===== src/rtl/mem_ctrl_pkg.sv =====
// Shared definitions for the data-memory access controller: FSM state
// encoding and the default watchdog limit.
package mem_ctrl_pkg;

  typedef enum logic [1:0] {
    IDLE = 2'd0,
    WAIT = 2'd1,
    DONE = 2'd2
  } mem_state_t;

  localparam int MAX_WAIT_DEFAULT = 15;

endpackage


===== src/rtl/mem_wait_timer.sv =====
// Watchdog for the WAIT state: an 8-bit counter that restarts when a new
// access is accepted and flags expiry on the last allowed WAIT cycle.
// Only instantiated when MEM_ACCESS_TIMEOUT_EN is defined.
module mem_wait_timer
  import mem_ctrl_pkg::*;
#(
  parameter int MAX_WAIT = MAX_WAIT_DEFAULT
) (
  input  logic clk,
  input  logic rst,
  input  logic clear,
  input  logic count_en,
  output logic expired
);

  logic [7:0] count;

  // Count WAIT cycles; restart whenever a fresh access enters WAIT.
  always_ff @(posedge clk or posedge rst) begin
    if (rst) begin
      count <= 8'd0;
    end else if (clear) begin
      count <= 8'd0;
    end else if (count_en) begin
      count <= count + 8'd1;
    end
  end

  // The count starts at zero in the first WAIT cycle, so MAX_WAIT cycles have
  // elapsed when the count reaches MAX_WAIT-1.
  assign expired = count_en && (count == 8'(MAX_WAIT - 1));

endmodule


===== src/rtl/mem_access_ctrl.sv =====
// Data-memory access controller for the MEM stage. Holds the pipeline in
// stall while a load/store is outstanding, registers the memory request and
// captures load data. Optional watchdog enabled by MEM_ACCESS_TIMEOUT_EN.
module mem_access_ctrl
  import mem_ctrl_pkg::*;
#(
  parameter int MAX_WAIT = MAX_WAIT_DEFAULT
) (
  input  logic        clk,
  input  logic        rst,
  input  logic        mem_r_en,
  input  logic        mem_w_en,
  input  logic [31:0] alu_res,
  input  logic [31:0] st_val,
  input  logic        dmem_ready,
  input  logic [31:0] dmem_rdata,
  output logic        dmem_req,
  output logic        dmem_we,
  output logic [31:0] dmem_addr,
  output logic [31:0] dmem_wdata,
  output logic        stall,
  output logic [31:0] rdata,
  output logic        rdata_valid,
  output logic        timeout
);

  mem_state_t state, next_state;
  logic       access;
  logic       wait_expired;

  assign access = mem_r_en | mem_w_en;

`ifdef MEM_ACCESS_TIMEOUT_EN
  mem_wait_timer #(
    .MAX_WAIT (MAX_WAIT)
  ) u_wait_timer (
    .clk      (clk),
    .rst      (rst),
    .clear    ((state == IDLE) && access),
    .count_en (state == WAIT),
    .expired  (wait_expired)
  );
`else
  assign wait_expired = 1'b0;
`endif

  // State register.
  always_ff @(posedge clk or posedge rst) begin
    if (rst) begin
      state <= IDLE;
    end else begin
      state <= next_state;
    end
  end

  // Next-state and stall: stall covers the detect cycle and all of WAIT,
  // then DONE releases the pipeline for exactly one advance.
  always_comb begin
    next_state = state;
    stall      = 1'b0;
    case (state)
      IDLE: begin
        if (access) begin
          stall      = 1'b1;
          next_state = WAIT;
        end
      end
      WAIT: begin
        stall = 1'b1;
        if (dmem_ready || wait_expired) begin
          next_state = DONE;
        end
      end
      DONE: begin
        next_state = IDLE;
      end
      default: begin
        next_state = IDLE;
      end
    endcase
  end

  // Request registers and load capture; a write wins when both enables are
  // set, and dmem_we==0 during WAIT identifies the access as a read.
  always_ff @(posedge clk or posedge rst) begin
    if (rst) begin
      dmem_req    <= 1'b0;
      dmem_we     <= 1'b0;
      dmem_addr   <= 32'd0;
      dmem_wdata  <= 32'd0;
      rdata       <= 32'd0;
      rdata_valid <= 1'b0;
      timeout     <= 1'b0;
    end else begin
      rdata_valid <= 1'b0;
      timeout     <= 1'b0;
      case (state)
        IDLE: begin
          if (access) begin
            dmem_req   <= 1'b1;
            dmem_we    <= mem_w_en;
            dmem_addr  <= alu_res;
            dmem_wdata <= st_val;
          end
        end
        WAIT: begin
          if (dmem_ready) begin
            dmem_req <= 1'b0;
            dmem_we  <= 1'b0;
            if (!dmem_we) begin
              rdata       <= dmem_rdata;
              rdata_valid <= 1'b1;
            end
          end else if (wait_expired) begin
            dmem_req <= 1'b0;
            dmem_we  <= 1'b0;
            timeout  <= 1'b1;
            if (!dmem_we) begin
              rdata       <= 32'd0;
              rdata_valid <= 1'b1;
            end
          end
        end
        default: begin
        end
      endcase
    end
  end

endmodule

===== config.mk =====
export PLATFORM = ihp-sg13g2
export DESIGN_NAME = mem_access_ctrl
export DESIGN_NICKNAME = d
export VERILOG_FILES = /design/src/rtl/mem_ctrl_pkg.sv /design/src/rtl/mem_wait_timer.sv /design/src/rtl/mem_access_ctrl.sv
export SDC_FILE = /design/constraint.sdc
export NUM_CORES = 1
export LEC_CHECK = 0
export BUFFER_PORTS_ARGS = -buffer_cell sg13g2_buf_2
export CORE_MARGIN = 22
export CORE_UTILIZATION = 47
export DETAILED_ROUTE_END_ITERATION = 8
export PLACE_DENSITY_LB_ADDON = 0.25
export SLEW_MARGIN = 5
export SYNTH_ARGS = -nofsm -noshare
export SYNTH_HDL_FRONTEND = slang
export SYNTH_HIERARCHICAL = 1
export SYNTH_SLANG_ARGS = --single-unit

===== constraint.sdc =====
create_clock -name clk -period 2.7 [get_ports clk]
set_clock_uncertainty 0.15 [all_clocks]
set_input_delay 0.135 -clock clk [delete_from_list [all_inputs] [get_ports clk]]
set_output_delay 0.135 -clock clk [all_outputs]
set_load 0.05 [all_outputs]

===== ihp-sg13g2_excerpts/config.mk =====
# From ihp-sg13g2/config.mk (excerpt)
# A value set with ?= is a default, which the design's own settings replace.
export DONT_USE_CELLS += \
sg13g2_lgcp_1 \
sg13g2_sighold \
sg13g2_slgcp_1 \
sg13g2_dfrbp_2
export IO_PLACER_V ?= Metal2
export IO_PLACER_H ?= Metal3
export MIN_ROUTING_LAYER    ?= Metal2
export MAX_ROUTING_LAYER    ?= Metal5

===== ihp-sg13g2_excerpts/tech.lef =====
# From ihp-sg13g2/lef/sg13g2_tech.lef (excerpt)
LAYER Metal1
  TYPE ROUTING ;
  DIRECTION HORIZONTAL ;
  PITCH 0.42 ;
  WIDTH 0.16 ;
END Metal1
LAYER Metal2
  TYPE ROUTING ;
  DIRECTION VERTICAL ;
  PITCH 0.48 ;
  WIDTH 0.20 ;
END Metal2
LAYER Metal3
  TYPE ROUTING ;
  DIRECTION HORIZONTAL ;
  PITCH 0.42 ;
  WIDTH 0.20 ;
END Metal3
LAYER Metal4
  TYPE ROUTING ;
  DIRECTION VERTICAL ;
  PITCH 0.48 ;
  WIDTH 0.20 ;
END Metal4
LAYER Metal5
  TYPE ROUTING ;
  DIRECTION HORIZONTAL ;
  PITCH 0.42 ;
  WIDTH 0.20 ;
END Metal5
# From ihp-sg13g2/lef/sg13g2_stdcell.lef (excerpt)
SITE CoreSite
  CLASS CORE ;
  SIZE 0.48 BY 3.78 ;
END CoreSite

===== ihp-sg13g2_excerpts/setRC.tcl =====
# From ihp-sg13g2/setRC.tcl (excerpt)
# kohm/um and pF/um, for estimates until the routed wires are extracted.
set_layer_rc -layer Metal2 -resistance 2.53519E-03 -capacitance 1.69121E-04
set_layer_rc -layer Metal3 -resistance 1.54329E-03 -capacitance 1.82832E-04
set_layer_rc -layer Metal4 -resistance 6.31424E-04 -capacitance 1.66454E-04
set_layer_rc -layer Metal5 -resistance 6.84051E-04 -capacitance 8.57431E-05
set_wire_rc -signal -resistance 2.07259E-03 -capacitance 1.73072E-04
set_wire_rc -clock -resistance 2.48603E-03 -capacitance 1.44812E-04

===== ihp-sg13g2_excerpts/cells.lib =====
/* Parts of the Liberty data used for synthesis and timing (excerpt, values as in the source).
   Cells: for some kinds of gate, the type with the most instances after synthesis. Some cells of
   the worst setup path after layout are included. Some of that path's arcs have their delay table,
   in full. Where several tables fit an arc's edges, the slowest sets its delay; tables that set no
   delay on this path are left out. The other tables are samples, cut to their first index points.
   Everything else is left out. */
/* ihp-sg13g2/lib/sg13g2_stdcell_typ_1p20V_25C.lib */
library (sg13g2_stdcell_typ_1p20V_25C) {
  delay_model : table_lookup;
  capacitive_load_unit (1,pf);
  leakage_power_unit : "1pW";
  time_unit : "1ns";
  voltage_unit : "1V";
  input_threshold_pct_fall : 50;
  input_threshold_pct_rise : 50;
  nom_temperature : 25;
  nom_voltage : 1.2;
  output_threshold_pct_fall : 50;
  output_threshold_pct_rise : 50;
  slew_lower_threshold_pct_fall : 20;
  slew_lower_threshold_pct_rise : 20;
  slew_upper_threshold_pct_fall : 80;
  slew_upper_threshold_pct_rise : 80;
  operating_conditions (sg13g2_stdcell_typ_1p20V_25C) {
    process : 1;
    temperature : 25;
    voltage : 1.2;
  }
  lu_table_template (TIMING_DELAY_7x7ds1) {
    variable_1 : input_net_transition;
    variable_2 : total_output_net_capacitance;
  }
  power_lut_template (passive_POWER_7x1ds1) {
    variable_1 : input_transition_time;
  }
  cell (sg13g2_buf_2) {
    area : 9.072;
    pin (X) {
      direction : "output";
      function : "A";
      max_capacitance : 0.6;
      timing () {
        related_pin : "A";
        timing_sense : positive_unate;
        timing_type : combinational;
        cell_fall (TIMING_DELAY_7x7ds1) {
          index_1 ("0.0186, 0.0966, 0.174, 0.3294, 0.6408, 1.263, 2.5074");
          index_2 ("0.001, 0.0468, 0.078, 0.1296, 0.216, 0.36, 0.6");
          values ( \
            "0.0610477, 0.122568, 0.157706, 0.215185, 0.311077, 0.470558, 0.736255", \
            "0.0973287, 0.160149, 0.195372, 0.252816, 0.348678, 0.508213, 0.773823", \
            "0.121182, 0.185907, 0.221283, 0.278717, 0.374545, 0.533945, 0.799671", \
            "0.154834, 0.224317, 0.259635, 0.317004, 0.4127, 0.572011, 0.837483", \
            "0.200369, 0.278554, 0.314848, 0.371552, 0.466412, 0.625818, 0.890958", \
            "0.25536, 0.348347, 0.386094, 0.442896, 0.537948, 0.696205, 0.961124", \
            "0.323575, 0.436744, 0.478766, 0.539276, 0.635419, 0.794093, 1.05872" \
          );
        }
      }
    }
    pin (A) {
      direction : "input";
      capacitance : 0.00261926;
    }
  }
  cell (sg13g2_buf_8) {
    area : 23.5872;
    cell_leakage_power : 692.69;
    pin (X) {
      direction : "output";
      function : "A";
      max_capacitance : 2.4;
    }
    pin (A) {
      direction : "input";
      capacitance : 0.00856578;
    }
  }
  cell (sg13g2_dfrbpq_1) {
    area : 48.9888;
    cell_leakage_power : 510.516;
    pin (Q) {
      direction : "output";
      function : "IQ";
      max_capacitance : 0.3;
    }
    pin (CLK) {
      direction : "input";
      capacitance : 0.00276968;
      internal_power () {
        rise_power (passive_POWER_7x1ds1) {
          index_1 ("0.0186, 0.0966");
          values ( \
            "0.0110468, 0.0106605" \
          );
        }
      }
    }
    pin (D) {
      direction : "input";
      capacitance : 0.00141962;
    }
    pin (RESET_B) {
      direction : "input";
      capacitance : 0.00508666;
    }
    ff (IQ,IQN) {
      clear : "RESET_B'";
      clocked_on : "CLK";
      next_state : "D";
    }
  }
  cell (sg13g2_mux2_1) {
    area : 18.144;
    cell_leakage_power : 246.339;
    pin (X) {
      direction : "output";
      function : "(!S*A0)+(S*A1)";
      max_capacitance : 0.3;
      timing () {
        related_pin : "S";
        timing_sense : negative_unate;
        timing_type : combinational;
        when : "(A0 * !A1)";
        cell_fall (TIMING_DELAY_7x7ds1) {
          index_1 ("0.0186, 0.0966, 0.174, 0.3294, 0.6408, 1.263, 2.5074");
          index_2 ("0.001, 0.0234, 0.039, 0.0648, 0.108, 0.18, 0.3");
          values ( \
            "0.138607, 0.204684, 0.240811, 0.299048, 0.395457, 0.555442, 0.821987", \
            "0.171992, 0.237997, 0.274246, 0.332492, 0.428918, 0.58914, 0.855724", \
            "0.193266, 0.259153, 0.295551, 0.353757, 0.450214, 0.610351, 0.876965", \
            "0.223782, 0.289763, 0.326061, 0.384371, 0.480781, 0.640974, 0.90745", \
            "0.268417, 0.334422, 0.370815, 0.429111, 0.525507, 0.685743, 0.952196", \
            "0.330238, 0.396961, 0.433315, 0.491585, 0.588106, 0.748273, 1.01484", \
            "0.412935, 0.481315, 0.517845, 0.576458, 0.672935, 0.833431, 1.0999" \
          );
        }
      }
    }
    pin (A0) {
      direction : "input";
      capacitance : 0.00278055;
    }
    pin (A1) {
      direction : "input";
      capacitance : 0.00288461;
    }
    pin (S) {
      direction : "input";
      capacitance : 0.00505031;
    }
  }
  cell (sg13g2_o21ai_1) {
    area : 9.072;
    pin (Y) {
      direction : "output";
      function : "!((A1+A2)*B1)";
      max_capacitance : 0.3;
      timing () {
        related_pin : "A1";
        timing_sense : negative_unate;
        timing_type : combinational;
        cell_rise (TIMING_DELAY_7x7ds1) {
          index_1 ("0.0186, 0.0966, 0.174, 0.3294, 0.6408, 1.263, 2.5074");
          index_2 ("0.001, 0.0234, 0.039, 0.0648, 0.108, 0.18, 0.3");
          values ( \
            "0.0668415, 0.223627, 0.330984, 0.508018, 0.804765, 1.29807, 2.12143", \
            "0.0953483, 0.256032, 0.363672, 0.540956, 0.837477, 1.33134, 2.15476", \
            "0.113884, 0.283765, 0.391799, 0.569293, 0.86581, 1.36012, 2.18272", \
            "0.14018, 0.334521, 0.447091, 0.626565, 0.923634, 1.41808, 2.24234", \
            "0.177062, 0.419033, 0.545726, 0.737104, 1.04045, 1.5361, 2.35958", \
            "0.230108, 0.545586, 0.69841, 0.92049, 1.25197, 1.76604, 2.59242", \
            "0.311662, 0.729801, 0.929623, 1.20332, 1.59581, 2.17108, 3.04503" \
          );
        }
      }
    }
    pin (A1) {
      direction : "input";
      capacitance : 0.00337155;
    }
    pin (A2) {
      direction : "input";
      capacitance : 0.0033406;
    }
    pin (B1) {
      direction : "input";
      capacitance : 0.00320963;
    }
  }
}

**Cells and area after synthesis, for the excerpt's cell types**

Cells by type:

| cell type | count | total area (µm²) |
|---|---|---|
| dfrbpq_1 | 101 | 4947.9 |
| mux2_1 | 96 | 1741.8 |
| buf_8 | 9 | 212.3 |
| o21ai_1 | 3 | 27.2 |
| buf_2 | 1 | 9.1 |
| other types (12) | 20 | 170.5 |
| total | 230 | 7108.8 |

**Cell delays on the worst setup path of the routed design**

With extracted wires. A load is pins plus wire; the timer also models wire resistance, so a delay can differ from the table's value at that load.

- Path type: in2reg
- Input arrival: 0.1350 ns

Arc by arc:

| cell type | arc | edge in and out | wire delay to the input (ns) | slew at the input (ns) | load capacitance (pF) | arc delay (ns) | arrival at the output (ns) |
|---|---|---|---|---|---|---|---|
| dlygate4sd3_1 | A to X | fall to fall | 0.0000 | 0.0001 | 0.0039 | 0.3589 | 0.4939 |
| buf_2 | A to X | fall to fall | 0.0000 | 0.0395 | 0.0145 | 0.0889 | 0.5829 |
| o21ai_1 | A1 to Y | fall to rise | 0.0002 | 0.0347 | 0.0332 | 0.2974 | 0.8804 |
| buf_1 | A to X | rise to rise | 0.0006 | 0.3485 | 0.0482 | 0.2740 | 1.1550 |
| buf_1 | A to X | rise to rise | 0.0010 | 0.2020 | 0.0501 | 0.2506 | 1.4066 |
| mux2_1 | S to X | rise to fall | 0.0007 | 0.2092 | 0.0037 | 0.2082 | 1.6154 |

- Data arrival time: 1.6155 ns
- Required time: 2.7615 ns
- Setup slack: 1.1460 ns

==> impl_results.md <==
* Largest net degree at the start of global routing at 17
* Global route overflow at 0
* CTS root buf: buf_4
* Maxcap violations at 0
* Post-CTS resize count at 0
* Vias per cell at roughly 5.3
* Setup CP Type: input pin to register
* Maximum clock path buffer count at 2
* Ant. Diodes at 0
* Vias in the first global route at 3394
* Mapped Area at slightly above 7000 µm²
* Antenna viol nets, final at 0
* Starting density of the core at 47.8%
* Wirelength per Cell at approximately 32 µm
* Most common cell after layout, fill and taps aside: buf_2
* Startpoint types: input pin
* Crit. Startpoint: mem_w_en
* CTS tree: done
* Detail Placement HPWL at 13000 µm
* Yosys warns at 3
* Clock transition at path regs at 0.04 ns
* Post-CTS Repair Setup Buffers at 0
* P&R area growth vs syn at 54.6%
* Worst-Margin Slew at ~0.35 ns
* Layout cell share with drive strength beyond 1 at 37.8%
* Drt total wl at around 19000 µm
* Rel. slew slack at a little under nine tenths
* # IOs at 202
* Pins over their fanout limit at 1
* Peak Freq at 644 MHz
* Netlist cell types at 17
* Worst R2R Path Depth at 5
* Max FO, Critical Path at 8
* 1st-iter DRT viols at roughly 110
* Mapped Cells at 230
* Leakage at 0.358 µW
* Worst setup EP type: register
* DR vias at 3045
* Setup_tns at 0 ns
* Fin nets at 668
* Period minus WS final at ~1.6 ns
* Global Route Usage Sum at 9.01%
* Power Density at 610 nW/µm²
* Seq/Total Area, Yosys at 69.6%
* Placer congestion estimate at a little over 0.6
* H-tree depth at 4
* Final period utilization at 57.6%
* CP Data Required Time at 2.76 ns
* Taps Inserted at 0
* Final Max Slew Viols at 0
* Hold Crit Class: input pin to register
* Worst setup path end: dmem_wdata[16]
* Port bufs at 200
* Die Y at 167 µm
* Num rows at 32
* Core area at 14900 µm²
* Cell Area, Placed at 8890 µm²
* Commonest cells after routing, fill and taps aside: buf_2 (201), dfrbpq_1 (101), dlygate4sd3_1 (101), mux2_1 (96), buf_1 (28)
* Status: finished with violations
* Die width at 167 µm
* DRC viols at 0
* Reg-to-reg startpoint: state[0]
* First-pass GRT wire length at 27300 µm
* Failing checks: max-fanout violations
* WP data arrival at 1.62 ns
* VDD IR-drop max at between 0.015 and 0.02 V
* Total CTS buffers at 17
* Clock tree sinks at 101
* Design Area, Final at 11000 µm²
* Die ar. at between 20000 and 30000 µm²
* Setup repair after global routing missed its margin: false
* Final setup violation count at 0
* Clock latency on the worst-skew pair at between 0.3 and 0.4 ns
* Initial antenna violation count at 0
* Net Count, Synth at 331
* R2r setup slk at 1.20 ns
* Final Hold Vio Count at 0
* Seq cells post-synth at ~100
* Synthesized area per cell at 30.9 µm²
* Reg2reg end: rdata[12]
* DR pass1 iterations at 4
logic make-up (layout without fill, tap and decap cells):
| family | after synthesis | in the layout | share of synthesized area (%) |
|---|---|---|---|
| DFF | 101 | 101 | 69.6 |
| muxes | 96 | 96 | 24.5 |
| AOI/OAI and AO/OA | 5 | 5 | 0.663 |
| buffers and inverters | 15 | 361 | 3.65 |
| and+or+nand+nor | 12 | 12 | 1.48 |
| other | 1 | 1 | 0.102 |
per-stage QoR:
step | setup WS [ns] | hold slack (ns) | util [%] | cells | power, µW
floorplan | 0.469 | 0.114 | - | 230 | 5040
global placement | 1.21 | 0.158 | 59.8 | 447 | 5750
detailed placement | 1.18 | 0.159 | 59.8 | 447 | 5790
CTS | 1.15 | 0.0919 | 74.0 | 576 | 6720
global route | 1.08 | 0.109 | 74.0 | 576 | 6950
finish | 1.15 | 0.115 | 74.0 | 576 | 6710
registers in the layout, summed over array words and instances (netlist names):
signal,cells
dmem_addr,32
dmem_wdata,32
rdata,32
state,2
dmem_req,1
dmem_we,1
rdata_valid,1
Yosys cell counts:
| cell | instances | area, µm² |
|---|---|---|
| buf_1 | 1 | 7.26 |
| nor2_1 | 2 | 14.5 |
| a22oi_1 | 1 | 10.8 |
| a21oi_1 | 1 | 9.07 |
| and2_1 | 2 | 18.1 |
| inv_1 | 3 | 16.3 |
| o21ai_1 | 3 | 27.2 |
| nand2b_1 | 2 | 18.1 |
| nor3_1 | 1 | 9.07 |
| nand3_1 | 1 | 9.07 |
| buf_8 | 9 | 212 |
| nor2b_1 | 4 | 36.3 |
| buf_2 | 1 | 9.07 |
| dfrbpq_1 | 101 | 4950 |
| buf_4 | 1 | 14.5 |
| mux2_1 | 96 | 1740 |
| tielo | 1 | 7.26 |
routing by layer:
layer / vias up / wire, µm / GRT usage (%)
Metal1: 1570 / - / -
Metal2: 1445 / 10200 / 22.6
Metal3: 30 / 8350 / 14.4
Metal4: 0 / 114 / 0
Metal5: - / 0 / 0
worst max-delay path, cell delays in order:
cell and delay, ns:
dlygate4sd3_1 0.36, buf_2 0.09, o21ai_1 0.30, buf_1 0.27, buf_1 0.25, mux2_1 0.21
final cells by class:
type / count / area, µm²
tie: 1 / 7.26
sequential: 101 / 4950
clock buffer: 17 / 392
clock inverter: 11 / 59.9
inverter: 3 / 16.3
timing repair buffer: 330 / 3680
fill: 562 / 3870
multi-input combinational: 113 / 1890
where the power goes:
group	internal, µW	switching [µW]
Combinational	949	1680
Clock	459	359
Sequential	3000	261
worst min path at each step:
stage,start,to,slack (ns),depth (start not counted)
after detailed placement,dmem_addr[31],dmem_addr[31],0.16,1
final,mem_r_en,dmem_addr[22],0.12,3
after global placement,dmem_wdata[24],dmem_wdata[24],0.16,1
after floorplan,dmem_rdata[22],rdata[22],0.11,1
after global routing,mem_r_en,dmem_addr[23],0.11,3
after CTS,mem_r_en,dmem_addr[22],0.09,3
what timing repair did:
action | in CTS | in global routing
endpoints found under the setup margin | 0 | 0
hold buffers | 101 | 0
hold endpoints to repair | 101 | 0
(Power assumes the default switching activity.)
